--- src/rtl/stream_resp_cntl.sv ---
// Stream response controller: turns edge-triggered filter/input requests from a
// PE into buffer read bursts and a ready/valid word stream. Filter transfers have
// priority over input transfers, and each transfer reports completion on its own
// finish output.
//
// Read path: a registered read strobe, memory data one cycle later, then a
// presented output word (stream_* registers) backed by a 2-entry FIFO. A new read
// is issued only while FIFO occupancy plus the read still in flight is below 2.
// That bound keeps at most two reads outstanding, never overflows the FIFO if the
// consumer stalls, and still streams one word per cycle when stream_ready stays high.
module stream_resp_cntl #(
    parameter int DATA_W = 16,
    parameter int ADDR_W = 10
) (
    input  logic              clk,
    input  logic              rst,
    input  logic              Req_Stream_filter_valid,
    input  logic              Req_Stream_input_valid,
    input  logic [ADDR_W-1:0] filter_base,
    input  logic [ADDR_W-1:0] input_base,
    input  logic [ADDR_W-1:0] filter_len,
    input  logic [ADDR_W-1:0] input_len,
    output logic              mem_rd_en,
    output logic [ADDR_W-1:0] mem_rd_addr,
    input  logic [DATA_W-1:0] mem_rd_data,
    output logic              stream_valid,
    input  logic              stream_ready,
    output logic [DATA_W-1:0] stream_data,
    output logic              stream_is_filter,
    output logic [ADDR_W-1:0] stream_idx,
    output logic              Stream_filter_finish,
    output logic              Stream_input_finish_PE
);

    typedef enum logic [1:0] {
        S_IDLE   = 2'd0,
        S_FILTER = 2'd1,
        S_INPUT  = 2'd2
    } state_e;

    localparam logic [ADDR_W-1:0] ADDR_ZERO = {ADDR_W{1'b0}};
    localparam logic [ADDR_W-1:0] ADDR_ONE  = {{(ADDR_W-1){1'b0}}, 1'b1};

    // Registered state
    state_e            state_q, state_d;
    logic              req_f_q, req_i_q;
    logic              pend_f_q, pend_f_d;
    logic              pend_i_q, pend_i_d;
    logic [ADDR_W-1:0] len_q, len_d;
    logic [ADDR_W-1:0] left_q, left_d;
    logic [ADDR_W-1:0] rd_addr_q, rd_addr_d;
    logic              rd_en_q, rd_en_d;
    logic              rd_vld_q;
    logic [DATA_W-1:0] fifo_mem_q [2];
    logic              fifo_wp_q, fifo_wp_d;
    logic              fifo_rp_q, fifo_rp_d;
    logic [1:0]        fifo_cnt_q, fifo_cnt_d;
    logic              out_vld_q, out_vld_d;
    logic [DATA_W-1:0] out_data_q, out_data_d;
    logic              out_is_f_q, out_is_f_d;
    logic [ADDR_W-1:0] out_idx_q, out_idx_d;
    logic              fin_f_q, fin_f_d;
    logic              fin_i_q, fin_i_d;

    // Combinational control terms
    logic              filt_edge, inp_edge;
    logic              active, do_pop, xfer_done;
    logic              may_start, start_f, start_i, start_any;
    logic [ADDR_W-1:0] start_base, start_len;
    logic              out_free, fifo_pop, fifo_push;
    logic [2:0]        outstanding;

    // Request edges, transfer completion and next-transfer selection
    always_comb begin
        filt_edge  = Req_Stream_filter_valid & ~req_f_q;
        inp_edge   = Req_Stream_input_valid & ~req_i_q;
        active     = (state_q != S_IDLE);
        do_pop     = out_vld_q & stream_ready;
        // A zero-length transfer completes in its first cycle.
        xfer_done  = active & ((len_q == ADDR_ZERO) |
                               (do_pop & (out_idx_q == (len_q - ADDR_ONE))));
        may_start  = (state_q == S_IDLE) | xfer_done;
        start_f    = may_start & pend_f_q;
        start_i    = may_start & ~pend_f_q & pend_i_q;
        start_any  = start_f | start_i;
        start_base = start_f ? filter_base : input_base;
        start_len  = start_f ? filter_len : input_len;
    end

    // Output word register and FIFO bookkeeping
    always_comb begin
        out_free   = ~out_vld_q | do_pop;
        fifo_pop   = out_free & (fifo_cnt_q != 2'd0);
        // Arriving data bypasses the FIFO when the output slot is free and the FIFO is empty.
        fifo_push  = rd_vld_q & ~(out_free & (fifo_cnt_q == 2'd0));
        fifo_cnt_d = fifo_cnt_q + {1'b0, fifo_push} - {1'b0, fifo_pop};
        fifo_wp_d  = fifo_wp_q ^ fifo_push;
        fifo_rp_d  = fifo_rp_q ^ fifo_pop;
        out_vld_d  = out_vld_q;
        out_data_d = out_data_q;
        if (out_free) begin
            if (fifo_cnt_q != 2'd0) begin
                out_vld_d  = 1'b1;
                out_data_d = fifo_mem_q[fifo_rp_q];
            end else if (rd_vld_q) begin
                out_vld_d  = 1'b1;
                out_data_d = mem_rd_data;
            end else begin
                out_vld_d  = 1'b0;
            end
        end else begin
            out_vld_d  = out_vld_q;
        end
        if (start_any | xfer_done) begin
            out_idx_d = ADDR_ZERO;
        end else if (do_pop) begin
            out_idx_d = out_idx_q + ADDR_ONE;
        end else begin
            out_idx_d = out_idx_q;
        end
    end

    // Read issue: the first read launches on state entry, later reads are flow-controlled
    always_comb begin
        outstanding = {1'b0, fifo_cnt_d} + {2'b00, rd_en_q};
        len_d       = len_q;
        left_d      = left_q;
        rd_addr_d   = rd_addr_q;
        rd_en_d     = 1'b0;
        if (start_any) begin
            len_d     = start_len;
            rd_addr_d = start_base;
            rd_en_d   = (start_len != ADDR_ZERO);
            left_d    = (start_len != ADDR_ZERO) ? (start_len - ADDR_ONE) : ADDR_ZERO;
        end else if (active && (left_q != ADDR_ZERO) && (outstanding < 3'd2)) begin
            rd_en_d   = 1'b1;
            rd_addr_d = rd_addr_q + ADDR_ONE;
            left_d    = left_q - ADDR_ONE;
        end else begin
            rd_en_d   = 1'b0;
        end
    end

    // FSM next state, pending requests and completion status
    always_comb begin
        // An edge while the pending bit is set (or being consumed) is dropped.
        pend_f_d = start_f ? 1'b0 : (pend_f_q | filt_edge);
        pend_i_d = start_i ? 1'b0 : (pend_i_q | inp_edge);
        if (start_f) begin
            state_d = S_FILTER;
        end else if (start_i) begin
            state_d = S_INPUT;
        end else if (xfer_done) begin
            state_d = S_IDLE;
        end else begin
            state_d = state_q;
        end
        // Completion of a filter transfer wins over the clear from a back-to-back filter entry.
        if (xfer_done && (state_q == S_FILTER)) begin
            fin_f_d = 1'b1;
        end else if (start_f) begin
            fin_f_d = 1'b0;
        end else begin
            fin_f_d = fin_f_q;
        end
        fin_i_d = xfer_done & (state_q == S_INPUT);
        if (start_f) begin
            out_is_f_d = 1'b1;
        end else if (start_i) begin
            out_is_f_d = 1'b0;
        end else begin
            out_is_f_d = out_is_f_q;
        end
    end

    // State register update with synchronous reset
    always_ff @(posedge clk) begin
        if (rst) begin
            state_q       <= S_IDLE;
            req_f_q       <= 1'b0;
            req_i_q       <= 1'b0;
            pend_f_q      <= 1'b0;
            pend_i_q      <= 1'b0;
            len_q         <= ADDR_ZERO;
            left_q        <= ADDR_ZERO;
            rd_addr_q     <= ADDR_ZERO;
            rd_en_q       <= 1'b0;
            rd_vld_q      <= 1'b0;
            fifo_mem_q[0] <= {DATA_W{1'b0}};
            fifo_mem_q[1] <= {DATA_W{1'b0}};
            fifo_wp_q     <= 1'b0;
            fifo_rp_q     <= 1'b0;
            fifo_cnt_q    <= 2'd0;
            out_vld_q     <= 1'b0;
            out_data_q    <= {DATA_W{1'b0}};
            out_is_f_q    <= 1'b0;
            out_idx_q     <= ADDR_ZERO;
            fin_f_q       <= 1'b0;
            fin_i_q       <= 1'b0;
        end else begin
            state_q    <= state_d;
            req_f_q    <= Req_Stream_filter_valid;
            req_i_q    <= Req_Stream_input_valid;
            pend_f_q   <= pend_f_d;
            pend_i_q   <= pend_i_d;
            len_q      <= len_d;
            left_q     <= left_d;
            rd_addr_q  <= rd_addr_d;
            rd_en_q    <= rd_en_d;
            rd_vld_q   <= rd_en_q;
            if (fifo_push) begin
                fifo_mem_q[fifo_wp_q] <= mem_rd_data;
            end
            fifo_wp_q  <= fifo_wp_d;
            fifo_rp_q  <= fifo_rp_d;
            fifo_cnt_q <= fifo_cnt_d;
            out_vld_q  <= out_vld_d;
            out_data_q <= out_data_d;
            out_is_f_q <= out_is_f_d;
            out_idx_q  <= out_idx_d;
            fin_f_q    <= fin_f_d;
            fin_i_q    <= fin_i_d;
        end
    end

    assign mem_rd_en              = rd_en_q;
    assign mem_rd_addr            = rd_addr_q;
    assign stream_valid           = out_vld_q;
    assign stream_data            = out_data_q;
    assign stream_is_filter       = out_is_f_q;
    assign stream_idx             = out_idx_q;
    assign Stream_filter_finish   = fin_f_q;
    assign Stream_input_finish_PE = fin_i_q;

endmodule
--- config.mk ---
export PLATFORM = asap7
export DESIGN_NAME = stream_resp_cntl
export DESIGN_NICKNAME = d
export VERILOG_FILES = /design/src/rtl/stream_resp_cntl.sv
export SDC_FILE = /design/constraint.sdc
export NUM_CORES = 1
export LEC_CHECK = 0
export BUFFER_PORTS_ARGS = -buffer_cell BUFx3_ASAP7_75t_R
export CORE_MARGIN = 0.75
export CORE_UTILIZATION = 55
export CORNER = WC
export CTS_CLUSTER_SIZE = 24
export DETAILED_ROUTE_END_ITERATION = 10
export MAX_ROUTING_LAYER = M5
export PLACE_DENSITY = 0.77
export SYNTH_ARGS = -nofsm -noshare
export SYNTH_HDL_FRONTEND = slang
export SYNTH_SLANG_ARGS = --single-unit
--- constraint.sdc ---
# times in ps, capacitances in fF
create_clock -name clk -period 820 [get_ports clk]
set_clock_uncertainty 5 [all_clocks]
set_input_delay 41 -clock clk [delete_from_list [all_inputs] [get_ports clk]]
set_output_delay 41 -clock clk [all_outputs]
set_load 1 [all_outputs]
[Word-level counts from Yosys, hierarchy flattened]
Memory sizes are Yosys's and may differ from the RTL's. A register that Yosys moved wholly into a read port is not among the register bits.
Index checks and enable logic that the tools add are counted.
Storage, ports and cells
  output and inout bits: 41
  bits in writable memories: 32
  bits in registers: 72
  memories: 1
Operators by class
  reduce and logical (&&, ||, !) cells: 21
  $add $sub $neg: 8
  muxes and demuxes: 29
  order comparisons: 1
  bitwise gates (word level): 26
  equal/unequal tests: 3
Memories
  fifo_mem_q: words 2, bits a word 16, rd ports 1, clocked after memory_dff 1, wr ports 2, line 54  | logic [DATA_W-1:0] fifo_mem_q [2];
Operators by type and width (number)
  $mux W10: 7
  $mux W16: 3
  $sub A10 B1 Y10 const B: 3
  $add A10 B1 Y10 const B: 2
  $reduce_bool A10 Y1: 2
  $mux W1: 17
  $reduce_or A16 Y1: 1
  $reduce_bool A2 Y1: 7
  $and A1 B1 Y1: 12
  $eq A10 B10 Y1: 1
  $logic_not A10 Y1: 1
  $or A1 B1 Y1: 7
  $reduce_or A2 Y1: 3
  $not A1 Y1: 5
  $logic_not A2 Y1: 2
  $mux W2: 2
  $add A2 B1 Y3: 1
  $logic_and A1 B1 Y1: 3
  $lt A3 B2 Y1 const B: 1
  $reduce_bool A3 Y1: 1
  $add A2 B1 Y2: 1
  $eq A2 B1 Y1 const B: 1
  $eq A2 B2 Y1 const B: 1
  $reduce_and A2 Y1: 1
  other kinds (2): 3

[Longest topological paths before layout]
Gate-level depths: netlist (run 1).
  depth in word-level cells: 12
  mapped depth: 14
  depth with buffers taken out: 10

[Worst setup path before layout (run 1)]
OpenSTA, ideal clock, no wires.
  path type: flip-flop to flip-flop
  from: reg len_q[1]
  to: reg left_q[6]
  setup slack: 130.8 ps
  data arrival time: 676.2 ps
  cell stages (with the launch flop): 12
  path buffers: 1
  cell sequence: DFFHQNx1 AND5x2 AND3x4 AND5x1 OR5x1 OA211x2 OR5x1 AO221x1 XOR2x2 OAI22x1 OA211x2 BUFx6f
On the way
  longest elaborated chain between the ends: 11
  elaborated cells on any way between the ends: 17
  those cells by class: add/sub (2); eq/ne (1); mux (3); bitwise (8); reduce/logical (3)
Ends and longest elaborated chain
  from (decl): line 49  | logic [ADDR_W-1:0] len_q, len_d;
  from (signal assigned): line 206  | len_q <= len_d;
  $sub A10 B1 Y10: line 81  | (do_pop & (out_idx_q == (len_q - ADDR_ONE))));
  $eq A10 B10 Y1: line 81
  $and A1 B1 Y1: line 81
  $or A1 B1 Y1 *: line 80  | xfer_done = active & ((len_q == ADDR_ZERO) |
  $and A1 B1 Y1 *: line 80
  $or A1 B1 Y1 *: line 82  | may_start = (state_q == S_IDLE) | xfer_done;
  $and A1 B1 Y1: line 83  | start_f = may_start & pend_f_q;
  $mux W10: line 87  | start_len = start_f ? filter_len : input_len;
  $sub A10 B1 Y10 / $reduce_bool A10 Y1 (equally long branches): line 134  | left_d = (start_len != ADDR_ZERO) ? (start_len - ADDR_ONE) : ADDR_ZERO;
  $mux W10: line 134
  $mux W10: line 130  | if (start_any) begin
  to (signal assigned): line 207  | left_q <= left_d;
  to (decl): line 50  | logic [ADDR_W-1:0] left_q, left_d;
Every way passes the cells marked *; elsewhere a longest branch is shown, timed or not.
A chain may end at the register's enable or synchronous reset.

[Worst setup path after layout (run 1)]
  from: reg len_q[0]
  to: reg left_q[0]
Same word-level chain as after synthesis.

==> results of run 1 <==
==> Yosys cell counts, types with 2 or more instances <==
library cell	instances	area, sq um
OAI22x1	4	0.583
AO22x1	35	4.59
XNOR2x2	17	2.73
NAND2x1	72	6.30
AOI211x1	5	0.875
NOR2x1	14	1.22
AOI21x1	16	1.87
BUFx4f	2	0.233
OR2x2	8	0.700
AND3x1	26	2.27
AO211x2	2	0.467
OAI21x1	10	1.17
BUFx2	64	4.67
AND4x2	2	0.233
BUFx6f	7	1.02
AND5x1	4	0.467
AOI22x1	3	0.437
BUFx3	2	0.175
AND4x1	7	0.714
OR4x1	4	0.408
DFFHQNx1	104	30.3
OA211x2	57	6.65
NOR3x1	3	0.481
INVx1	89	3.89
NAND3x1	2	0.321
AO221x1	3	0.437
AO21x1	50	4.37
OR3x1	20	1.75
XOR2x2	9	1.44
OR5x1	4	0.467
AND2x2	33	2.89
OA21x2	17	1.74
AO32x1	4	0.467
==> area by class of cell <==
| class | count | share of cell area, % |
|---|---|---|
| clock buffer | 10 | 1.05 |
| tap | 92 | 2.71 |
| clock inverter | 6 | 1.03 |
| timing repair buffer | 146 | 12.3 |
| multi-input combinational | 440 | 48.3 |
| inverter | 90 | 4.01 |
| sequential | 104 | 30.7 |
==> path summary, 6_finish.rpt <==
kind / from / to / slack, ps / cells after the start
worst max-delay path: len_q[0] / left_q[0] / 48 / 10
worst min-delay path: input_base[6] / mem_rd_addr[6] / 8 / 5
worst max register to register: len_q[0] / left_q[0] / 48 / 10
worst min register to register: mem_rd_en / rd_vld_q / 92 / 1
==> power breakdown <==
part	switching (mW)	total, mW	internal (mW)	leakage [nW]
Clock	0.0428	0.0641	0.0212	26.9
Combinational	0.0524	0.116	0.0622	954
Sequential	0.0122	0.148	0.135	272
Total	0.107	0.327	0.219	1250
==> timing repair <==
item	in CTS	in global routing
endpoints found under the hold margin	47	2
hold buffers	38	2
setup endpoints to repair	0	0
==> worst max-delay path: cells and delay by family (launching register included) <==
family             cells  cell delay [ps]
AOI/OAI and AO/OA      6              370
DFF                    1              124
and+or+nand+nor        4              243
==> logic make-up (layout without fill, tap and decap cells) <==
logic type / after synthesis / count (layout)
compound gates: 210 / 210
simple gates: 203 / 203
buf+inv: 166 / 252
flops: 104 / 104
xor+xnor: 27 / 27
==> routing by layer <==
layer / track usage [%] / up-vias
M1: - / 2568
M2: 23.5 / 3368
M3: 22.7 / 331
M4: 2.21 / 70
M5: 3.15 / 0
M6: - / 0
M7: - / -
==> state kept, by name, summed over array words and instances, names as in the netlist <==
| signal | flops |
|---|---|
| req_f_q | 1 |
| fifo_cnt_q | 2 |
| rd_vld_q | 1 |
| stream_is_filter | 1 |
| state_q | 2 |
| stream_data | 16 |
| stream_idx | 10 |
| pend_f_q | 1 |
| fifo_wp_q | 1 |
| Stream_input_finish_PE | 1 |
| mem_rd_addr | 10 |
| fifo_mem_q | 32 |
| Stream_filter_finish | 1 |
| stream_valid | 1 |
| pend_i_q | 1 |
| left_q | 10 |
| fifo_rp_q | 1 |
| mem_rd_en | 1 |
| req_i_q | 1 |
| len_q | 10 |
==> results.py, run 1 <==
metrics = {
    "run_status": {
        "outcome": "finished clean",
    },
    "layout": {
        "diodes": 0,
        "utilization_pct": 63.0,
        "final_common_cell": "DFFHQNx1",
        "nNetsFinal": 852,
        "layout_common_cells": "DFFHQNx1 (103), BUFx3 (101), INVx1 (88)",
        "design_area_sq_um": 98.9,
        "stdcell_count": 888,
        "seqCellArea_sq_um": 30.3,
        "area_growth_pct": 12.1,
        "nFillCells": 803,
        "layout-drive-gt1-share_pct": 39.9,
        "multi_input_area_sq_um": 47.7,
    },
    "flow_run": {
        "max_cap_viol_count": 0,
    },
    "global_routing": {
        "grt_pass1_vias": 6188,
        "grt_use_total_pct": 13.9,
        "grt_overflow": 0,
        "grt_pass1_wl_mm": 2.79,
        "grt_max_degree": 51,
    },
    "route": {
        "drt_iter0_markers": 141,
        "wl_m2_um": 650,
        "ant_nets": 0,
        "via_per_inst": 7.14,
        "wl_m4_um": 127,
        "route.vias.total": 6337,
        "drt-wirelength-per-cell_um": 1.91,
        "routed_wl_mm": 1.70,
        "drt_drc_violations_left": 0,
        "wl_m3_um": 862,
        "first_pass_iters": 4,
        "top_layer_used": "M5",
    },
    "floorplanning": {
        "die_w_um": 14.2,
        "dieArea_sq_um": 201,
        "initial_core_util_pct": 56.2,
        "die_y_um": 14.2,
        "core_sq_um": 157,
        "rows": 46,
        "io_pins": 102,
    },
    "setup_path": {
        "cp-start-kind": "register",
        "crit_chain": "AND5x2, AND3x4, AND5x1, OR5x1, OAI21x1, AO211x2, AOI22x1, AO21x1, OA211x2, AOI211x1",
        "cp_slowest_cell": "DFFHQNx1",
        "path_class": "register to register",
        "worst_path_largest_cell_delay_ps": 124,
        "critPathCaptureType": "register",
        "worstPathRequired_ps": 891,
        "arrival_ps": 843,
        "cp_max_fo": 15,
    },
    "clocking": {
        "cts_setup_buffers": 0,
        "postCtsResizedCells": 0,
        "cts_buffers": 9,
        "h-tree-depth": 3,
        "clk_pin_slew_worst_paths_ps": 50,
        "clk_latency_ps": 101,
        "cts_tree": "built",
        "root_buffer": "BUFx4",
        "cts_buffer_depth": 2,
        "cts_sinks": 104,
    },
    "synth": {
        "synth-simple-area-share_pct": 21.5,
        "synthAdderAreaFrac_pct": 0,
        "synth_xor_area_share_pct": 4.93,
        "synth_warnings": 1,
        "async_flop_share_pct": 0,
        "ys_ff_latch": 104,
        "avgSynthCellArea_sq_um": 0.124,
        "synth_comb_area_leader": "compound AO/OA/AOI/OAI gates",
        "synth_nets": 771,
        "synth-compound-area-share_pct": 27.7,
        "synth_ff_type": "DFFHQNx1",
        "synth_area_sq_um": 88.2,
        "ys_seq_area_share_pct": 34.4,
        "ys_types": 44,
        "synth_cells": 710,
    },
    "sta": {
        "fin_crit_ps": 772,
        "setup_viol": 0,
        "worst_slack_ps": 48.2,
        "fin_crit_sh_pct": 94.1,
        "slew_headroom_pct": 26.2,
        "fmax_mhz": 1300,
        "tightest_slew_ps": 236,
        "fin_tns_setup_ps": 0,
        "whs_ps": 8.46,
        "final_max_slew_viol_count": 0,
        "rsz0062_at_grt": "no",
        "finalHoldViolations": 0,
    },
    "place": {
        "dp_hpwl_mm": 1.22,
        "pre_cts_ws_ps": 64.1,
        "gp_congestion": 0.624,
        "port_buffers": 101,
        "placed_area_sq_um": 93.9,
        "dp_cells": 832,
    },
    "pwr": {
        "peakVddDrop_uv": 1060,
        "power.density_nw_per_um2": 3310,
        "p_leak_nw": 1250,
        "total_power_mw": 0.327,
    },
    "hold_path": {
        "hp-class": "input pin to register",
    },
}
Note: power is estimated with default switching activity, not from simulation.
==> run 2, diff against run 1 <==
- CORE_UTILIZATION: 55 -> 53
- clock period: 820 -> 700 ps (I/O delays scaled with it)
==> results.py, run 2 (synthesized netlist as in run 1, its figures left out) <==
metrics = {
    "hold_path": {
        "hold_depth": 5,
        "worstHoldStart": "input_base[6]",
        "hold_path_end": "mem_rd_addr[6]",
        "hp-class": "input pin to register",
    },
    "layout": {
        "nNetsFinal": 886,
        "layout_common_cells": "BUFx3 (106), DFFHQNx1 (103), INVx1 (88)",
        "diodes": 0,
        "final_common_cell": "BUFx3",
        "nFillCells": 833,
        "layout-drive-gt1-share_pct": 42.5,
        "design_area_sq_um": 102,
        "stdcell_count": 924,
        "largest_reg_flops": 32,
        "area_growth_pct": 16.2,
        "top_register": "fifo_mem_q",
    },
    "place": {
        "dp_cells": 852,
        "dp_hpwl_mm": 1.26,
        "pre_cts_ws_ps": -11.9,
        "placed_area_sq_um": 95.4,
        "gp_congestion": 0.590,
        "port_buffers": 101,
    },
    "flow_run": {
        "max_cap_viol_count": 0,
    },
    "clocking": {
        "clk_pin_slew_worst_paths_ps": 51,
        "root_buffer": "BUFx4",
        "cts_buffers": 9,
        "cts_buffer_depth": 2,
        "cts_sinks": 104,
        "clk_latency_ps": 102,
        "cts_tree": "built",
        "h-tree-depth": 3,
    },
    "sta": {
        "fin_crit_sh_pct": 97.7,
        "fmax_mhz": 1460,
        "whs_ps": 2.47,
        "setup_viol": 0,
        "finalHoldViolations": 0,
        "slew_headroom_pct": 26.8,
        "fin_crit_ps": 684,
        "final_max_slew_viol_count": 0,
        "worst_slack_ps": 15.8,
        "rsz0062_at_grt": "no",
        "tightest_slew_ps": 234,
    },
    "route": {
        "top_layer_used": "M5",
        "wl_m3_um": 929,
        "drt-wirelength-per-cell_um": 1.90,
        "drt_drc_violations_left": 0,
        "wl_m4_um": 133,
        "ant_nets": 0,
        "drt_iter0_markers": 156,
        "routed_wl_mm": 1.76,
        "route.vias.total": 6568,
        "wl_m2_um": 642,
        "via_per_inst": 7.11,
        "first_pass_iters": 3,
    },
    "setup_path": {
        "ff2ff_setup_slack_ps": 16,
        "crit_buf_inv": 0,
        "arrival_ps": 759,
        "crit_chain": "AND5x2, AND3x4, NOR3x1, OR5x1, OA211x2, OR5x1, AO221x1, XOR2x2, OAI22x1, OA211x2",
        "r2r_start": "len_q[2]",
        "cp_slowest_cell": "DFFHQNx1",
        "cp-start-kind": "register",
        "cp_top_family": "simple AND/OR/NAND/NOR gates",
        "r2r-end": "left_q[6]",
        "r2r_cells": 10,
        "worst_path_largest_cell_delay_ps": 105,
        "worstPathRequired_ps": 774,
        "critPathCaptureType": "register",
        "cp_max_fo": 6,
        "path_class": "register to register",
    },
    "global_routing": {
        "grt_use_total_pct": 13.5,
        "grt_pass1_vias": 6306,
        "grt_overflow": 0,
        "grt_max_degree": 35,
        "grt_pass1_wl_mm": 2.86,
    },
    "floorplanning": {
        "die_w_um": 14.4,
        "rows": 47,
        "initial_core_util_pct": 54.1,
        "core_sq_um": 163,
        "dieArea_sq_um": 207,
        "io_pins": 102,
        "die_y_um": 14.4,
    },
    "pwr": {
        "p_leak_nw": 1310,
        "peakVddDrop_uv": 1460,
        "power.density_nw_per_um2": 3960,
        "total_power_mw": 0.405,
    },
    "run_status": {
        "outcome": "finished clean",
    },
}
run 2: cell types whose count changed in the layout (fill, tap and decap cells not counted), sizes merged:
cell / previous run / this run
BUF: 156 / 189
OAI21: 10 / 11
CKINVDC: 2 / 4
INV: 94 / 92
run 2: power by group:
group	total, mW	internal, mW	switching, mW
clock	0.0909	0.0360	0.0549
combinational	0.143	0.0773	0.0649
sequential	0.171	0.158	0.0126
run 2: layer usage:
metal / GRT usage [%] / vias to the layer above
M5: 2.46 / 0
M7: - / -
M3: 22.8 / 359
M2: 21.7 / 3499
M1: - / 2638
M6: - / 0
M4: 2.85 / 72
run 2: worst max-delay path by stage:
stage | startpoint | end | slack [ps] | depth (start not counted)
floorplan | len_q[1] | left_q[6] | 11 | 11
global route | len_q[1] | stream_idx[9] | 0.3 | 9
finish | len_q[2] | left_q[6] | 16 | 10
CTS | len_q[2] | left_q[6] | 2 | 10
global placement | len_q[2] | left_q[0] | -0.05 | 10
detailed placement | len_q[2] | left_q[0] | -12 | 10
run 2: what timing repair did:
item | CTS | global route
setup buffers | 0 | 3
pin swaps | 1 | 2
endpoints found under the setup margin | 17 | 19
hold buffers | 43 | 9
gates cloned | 1 | 0
endpoints found under the hold margin | 66 | 11
resized for setup | 0 | 3
run 2: final cells by class:
cell class	instances	area [sq um]	share of cell area, %
clock inverters	6	1.56	1.52
multi-input cells	441	47.9	46.7
inverters	90	3.97	3.87
well taps	94	2.74	2.67
clock buffers	10	1.36	1.32
flip-flops and latches	104	30.3	29.6
repair buffers	179	14.7	14.3
run 2: worst register-to-register path, delay by kind of cell, from the launching register on:
family	cells	stage delay [ps]
simple gates	5	321
flops	1	105
compound gates	4	186
xor+xnor	1	45
run 2: per-stage QoR:
stage                     TNS, ps  utilization, %
after floorplan                 0               -
after global placement    -0.0531            58.5
after detailed placement    -37.7            58.5
after CTS                       0            62.3
after global routing            0            62.8
final                           0            62.8
==> run 3, diff against run 2 <==
- BUFFER_PORTS_ARGS: -buffer_cell BUFx3_ASAP7_75t_R -> default
- CORE_UTILIZATION: 53 -> 55
- DONT_BUFFER_PORTS: default -> 1
- HOLD_SLACK_MARGIN: default -> 8.0
- PLACE_DENSITY: 0.77 -> 0.74
==> results.py, run 3 (synthesized netlist as in run 1, its figures left out) <==
metrics = {
    "run_status": {
        "outcome": "finished clean",
    },
    "pwr": {
        "p_leak_nw": 1180,
        "power.density_nw_per_um2": 4010,
        "peakVddDrop_uv": 1130,
    },
    "clocking": {
        "cts_tree": "built",
        "clk_pin_slew_worst_paths_ps": 45,
        "cts_sinks": 104,
        "root_buffer": "BUFx4",
        "h-tree-depth": 3,
        "cts_buffers": 9,
        "cts_buffer_depth": 2,
        "clk_latency_ps": 97,
    },
    "setup_path": {
        "worst_path_largest_cell_delay_ps": 105,
        "arrival_ps": 772,
        "worstPathRequired_ps": 787,
        "cp_slowest_cell": "DFFHQNx1",
        "r2r_start": "len_q[0]",
        "cp-start-kind": "register",
        "cp_max_fo": 6,
        "ff2ff_setup_slack_ps": 15,
        "path_class": "register to register",
        "crit_chain": "AND5x2, AND3x4, AND5x1, OR5x1, OA211x2, OR5x1, AO221x1, XOR2x2, OAI22x1, OA211x2",
        "critPathCaptureType": "register",
        "r2r-end": "left_q[6]",
        "r2r_cells": 10,
    },
    "layout": {
        "layout_common_cells": "BUFx2 (127), DFFHQNx1 (103), INVx1 (88)",
        "utilization_pct": 61.6,
        "diodes": 0,
        "nNetsFinal": 838,
        "top_register": "fifo_mem_q",
        "stdcell_count": 873,
        "layout-drive-gt1-share_pct": 39.1,
        "area_growth_pct": 9.70,
        "largest_reg_flops": 32,
        "final_common_cell": "BUFx2",
    },
    "route": {
        "wl_m2_um": 618,
        "top_layer_used": "M5",
        "drt_drc_violations_left": 0,
        "wl_m3_um": 880,
        "ant_nets": 0,
        "routed_wl_mm": 1.70,
        "first_pass_iters": 4,
        "via_per_inst": 7.32,
        "route.vias.total": 6394,
        "drt-wirelength-per-cell_um": 1.95,
        "wl_m4_um": 133,
        "drt_iter0_markers": 146,
    },
    "sta": {
        "tightest_slew_ps": 243,
        "fmax_mhz": 1460,
        "rsz0062_at_grt": "no",
        "fin_crit_ps": 685,
        "finalHoldViolations": 0,
        "fin_tns_setup_ps": 0,
        "slew_headroom_pct": 24.0,
        "setup_viol": 0,
        "final_max_slew_viol_count": 0,
        "fin_crit_sh_pct": 97.9,
        "whs_ps": 9.70,
    },
    "global_routing": {
        "grt_max_degree": 51,
        "grt_pass1_wl_mm": 2.77,
        "grt_overflow": 0,
        "grt_use_total_pct": 13.7,
        "grt_pass1_vias": 6079,
    },
    "place": {
        "dp_hpwl_mm": 1.18,
        "dp_cells": 743,
        "gp_congestion": 0.623,
        "port_buffers": 0,
    },
    "hold_path": {
        "worstHoldStart": "filter_base[7]",
        "hold_path_end": "mem_rd_addr[7]",
        "hp-class": "input pin to register",
        "hold_depth": 5,
    },
    "flow_run": {
        "max_cap_viol_count": 0,
    },
    "floorplanning": {
        "die_y_um": 14.2,
        "io_pins": 102,
        "dieArea_sq_um": 201,
        "core_sq_um": 157,
        "die_w_um": 14.2,
        "initial_core_util_pct": 56.2,
        "rows": 46,
    },
}
==> run 3: changes by cell type in the layout (fill, tap and decap cells not counted), sizes merged <==
cell	before	now
BUF	189	146
CKINVDC	4	0
OAI21	11	10
INV	92	91
==> run 3: worst max-delay path by stage <==
stage,from,endpoint,cells after the start
floorplan,len_q[1],left_q[6],11
global placement,len_q[2],left_q[3],10
detailed placement,len_q[2],state_q[0],10
CTS,len_q[0],mem_rd_addr[6],13
global route,len_q[1],left_q[6],11
finish,len_q[0],left_q[6],10
==> run 3: layout make-up <==
cell class              instances  area [sq um]
well taps                      92          2.68
fillers                       821          60.2
flip-flops and latches        104          30.3
multi-input cells             440          47.9
clock inverters                 1        0.0729
clock buffers                  14          1.82
repair buffers                132          9.93
inverters                      90          3.97
==> run 3: metrics by stage <==
| step | worst slack [ps] | total power, mW | area (sq um) |
|---|---|---|---|
| 2_1_floorplan | 10.8 | 0.298 | 88.2 |
| 3_3_place_gp | 17.2 | 0.297 | 86.1 |
| 3_5_place_dp | -3.84 | 0.298 | 86.1 |
| 4_1_cts | 1.08 | 0.385 | 95.6 |
| 5_1_grt | 0.996 | 0.400 | 96.8 |
| 6_report | 14.9 | 0.388 | 96.8 |
==> run 3: repair_timing <==
action,4_1_cts,5_1_grt
pin swaps,1,2
setup buffers,3,4
endpoints found under the setup margin,14,8
hold buffers,100,8
resized for setup,1,4
endpoints found under the hold margin,90,5
==> run 3: power breakdown <==
group / switching, mW / leakage (nW) / internal, mW / total, mW
registers: 0.0128 / 272 / 0.158 / 0.171
logic: 0.0630 / 879 / 0.0705 / 0.134
clock network: 0.0437 / 33.8 / 0.0387 / 0.0824
total: 0.119 / 1180 / 0.268 / 0.388
==> run 3: critical path: cells and delay by family (launching register included) <==
family	cells	cell delay [ps]
simple gates	5	320
compound gates	4	193
flops	1	105
xor+xnor	1	55
==> run 3: metal layers <==
metal / vias to the layer above / track usage (%)
M2: 3436 / 22.7
M1: 2540 / -
M7: - / -
M5: 0 / 3.11
M4: 77 / 2.06
M6: 0 / -
M3: 341 / 23.1
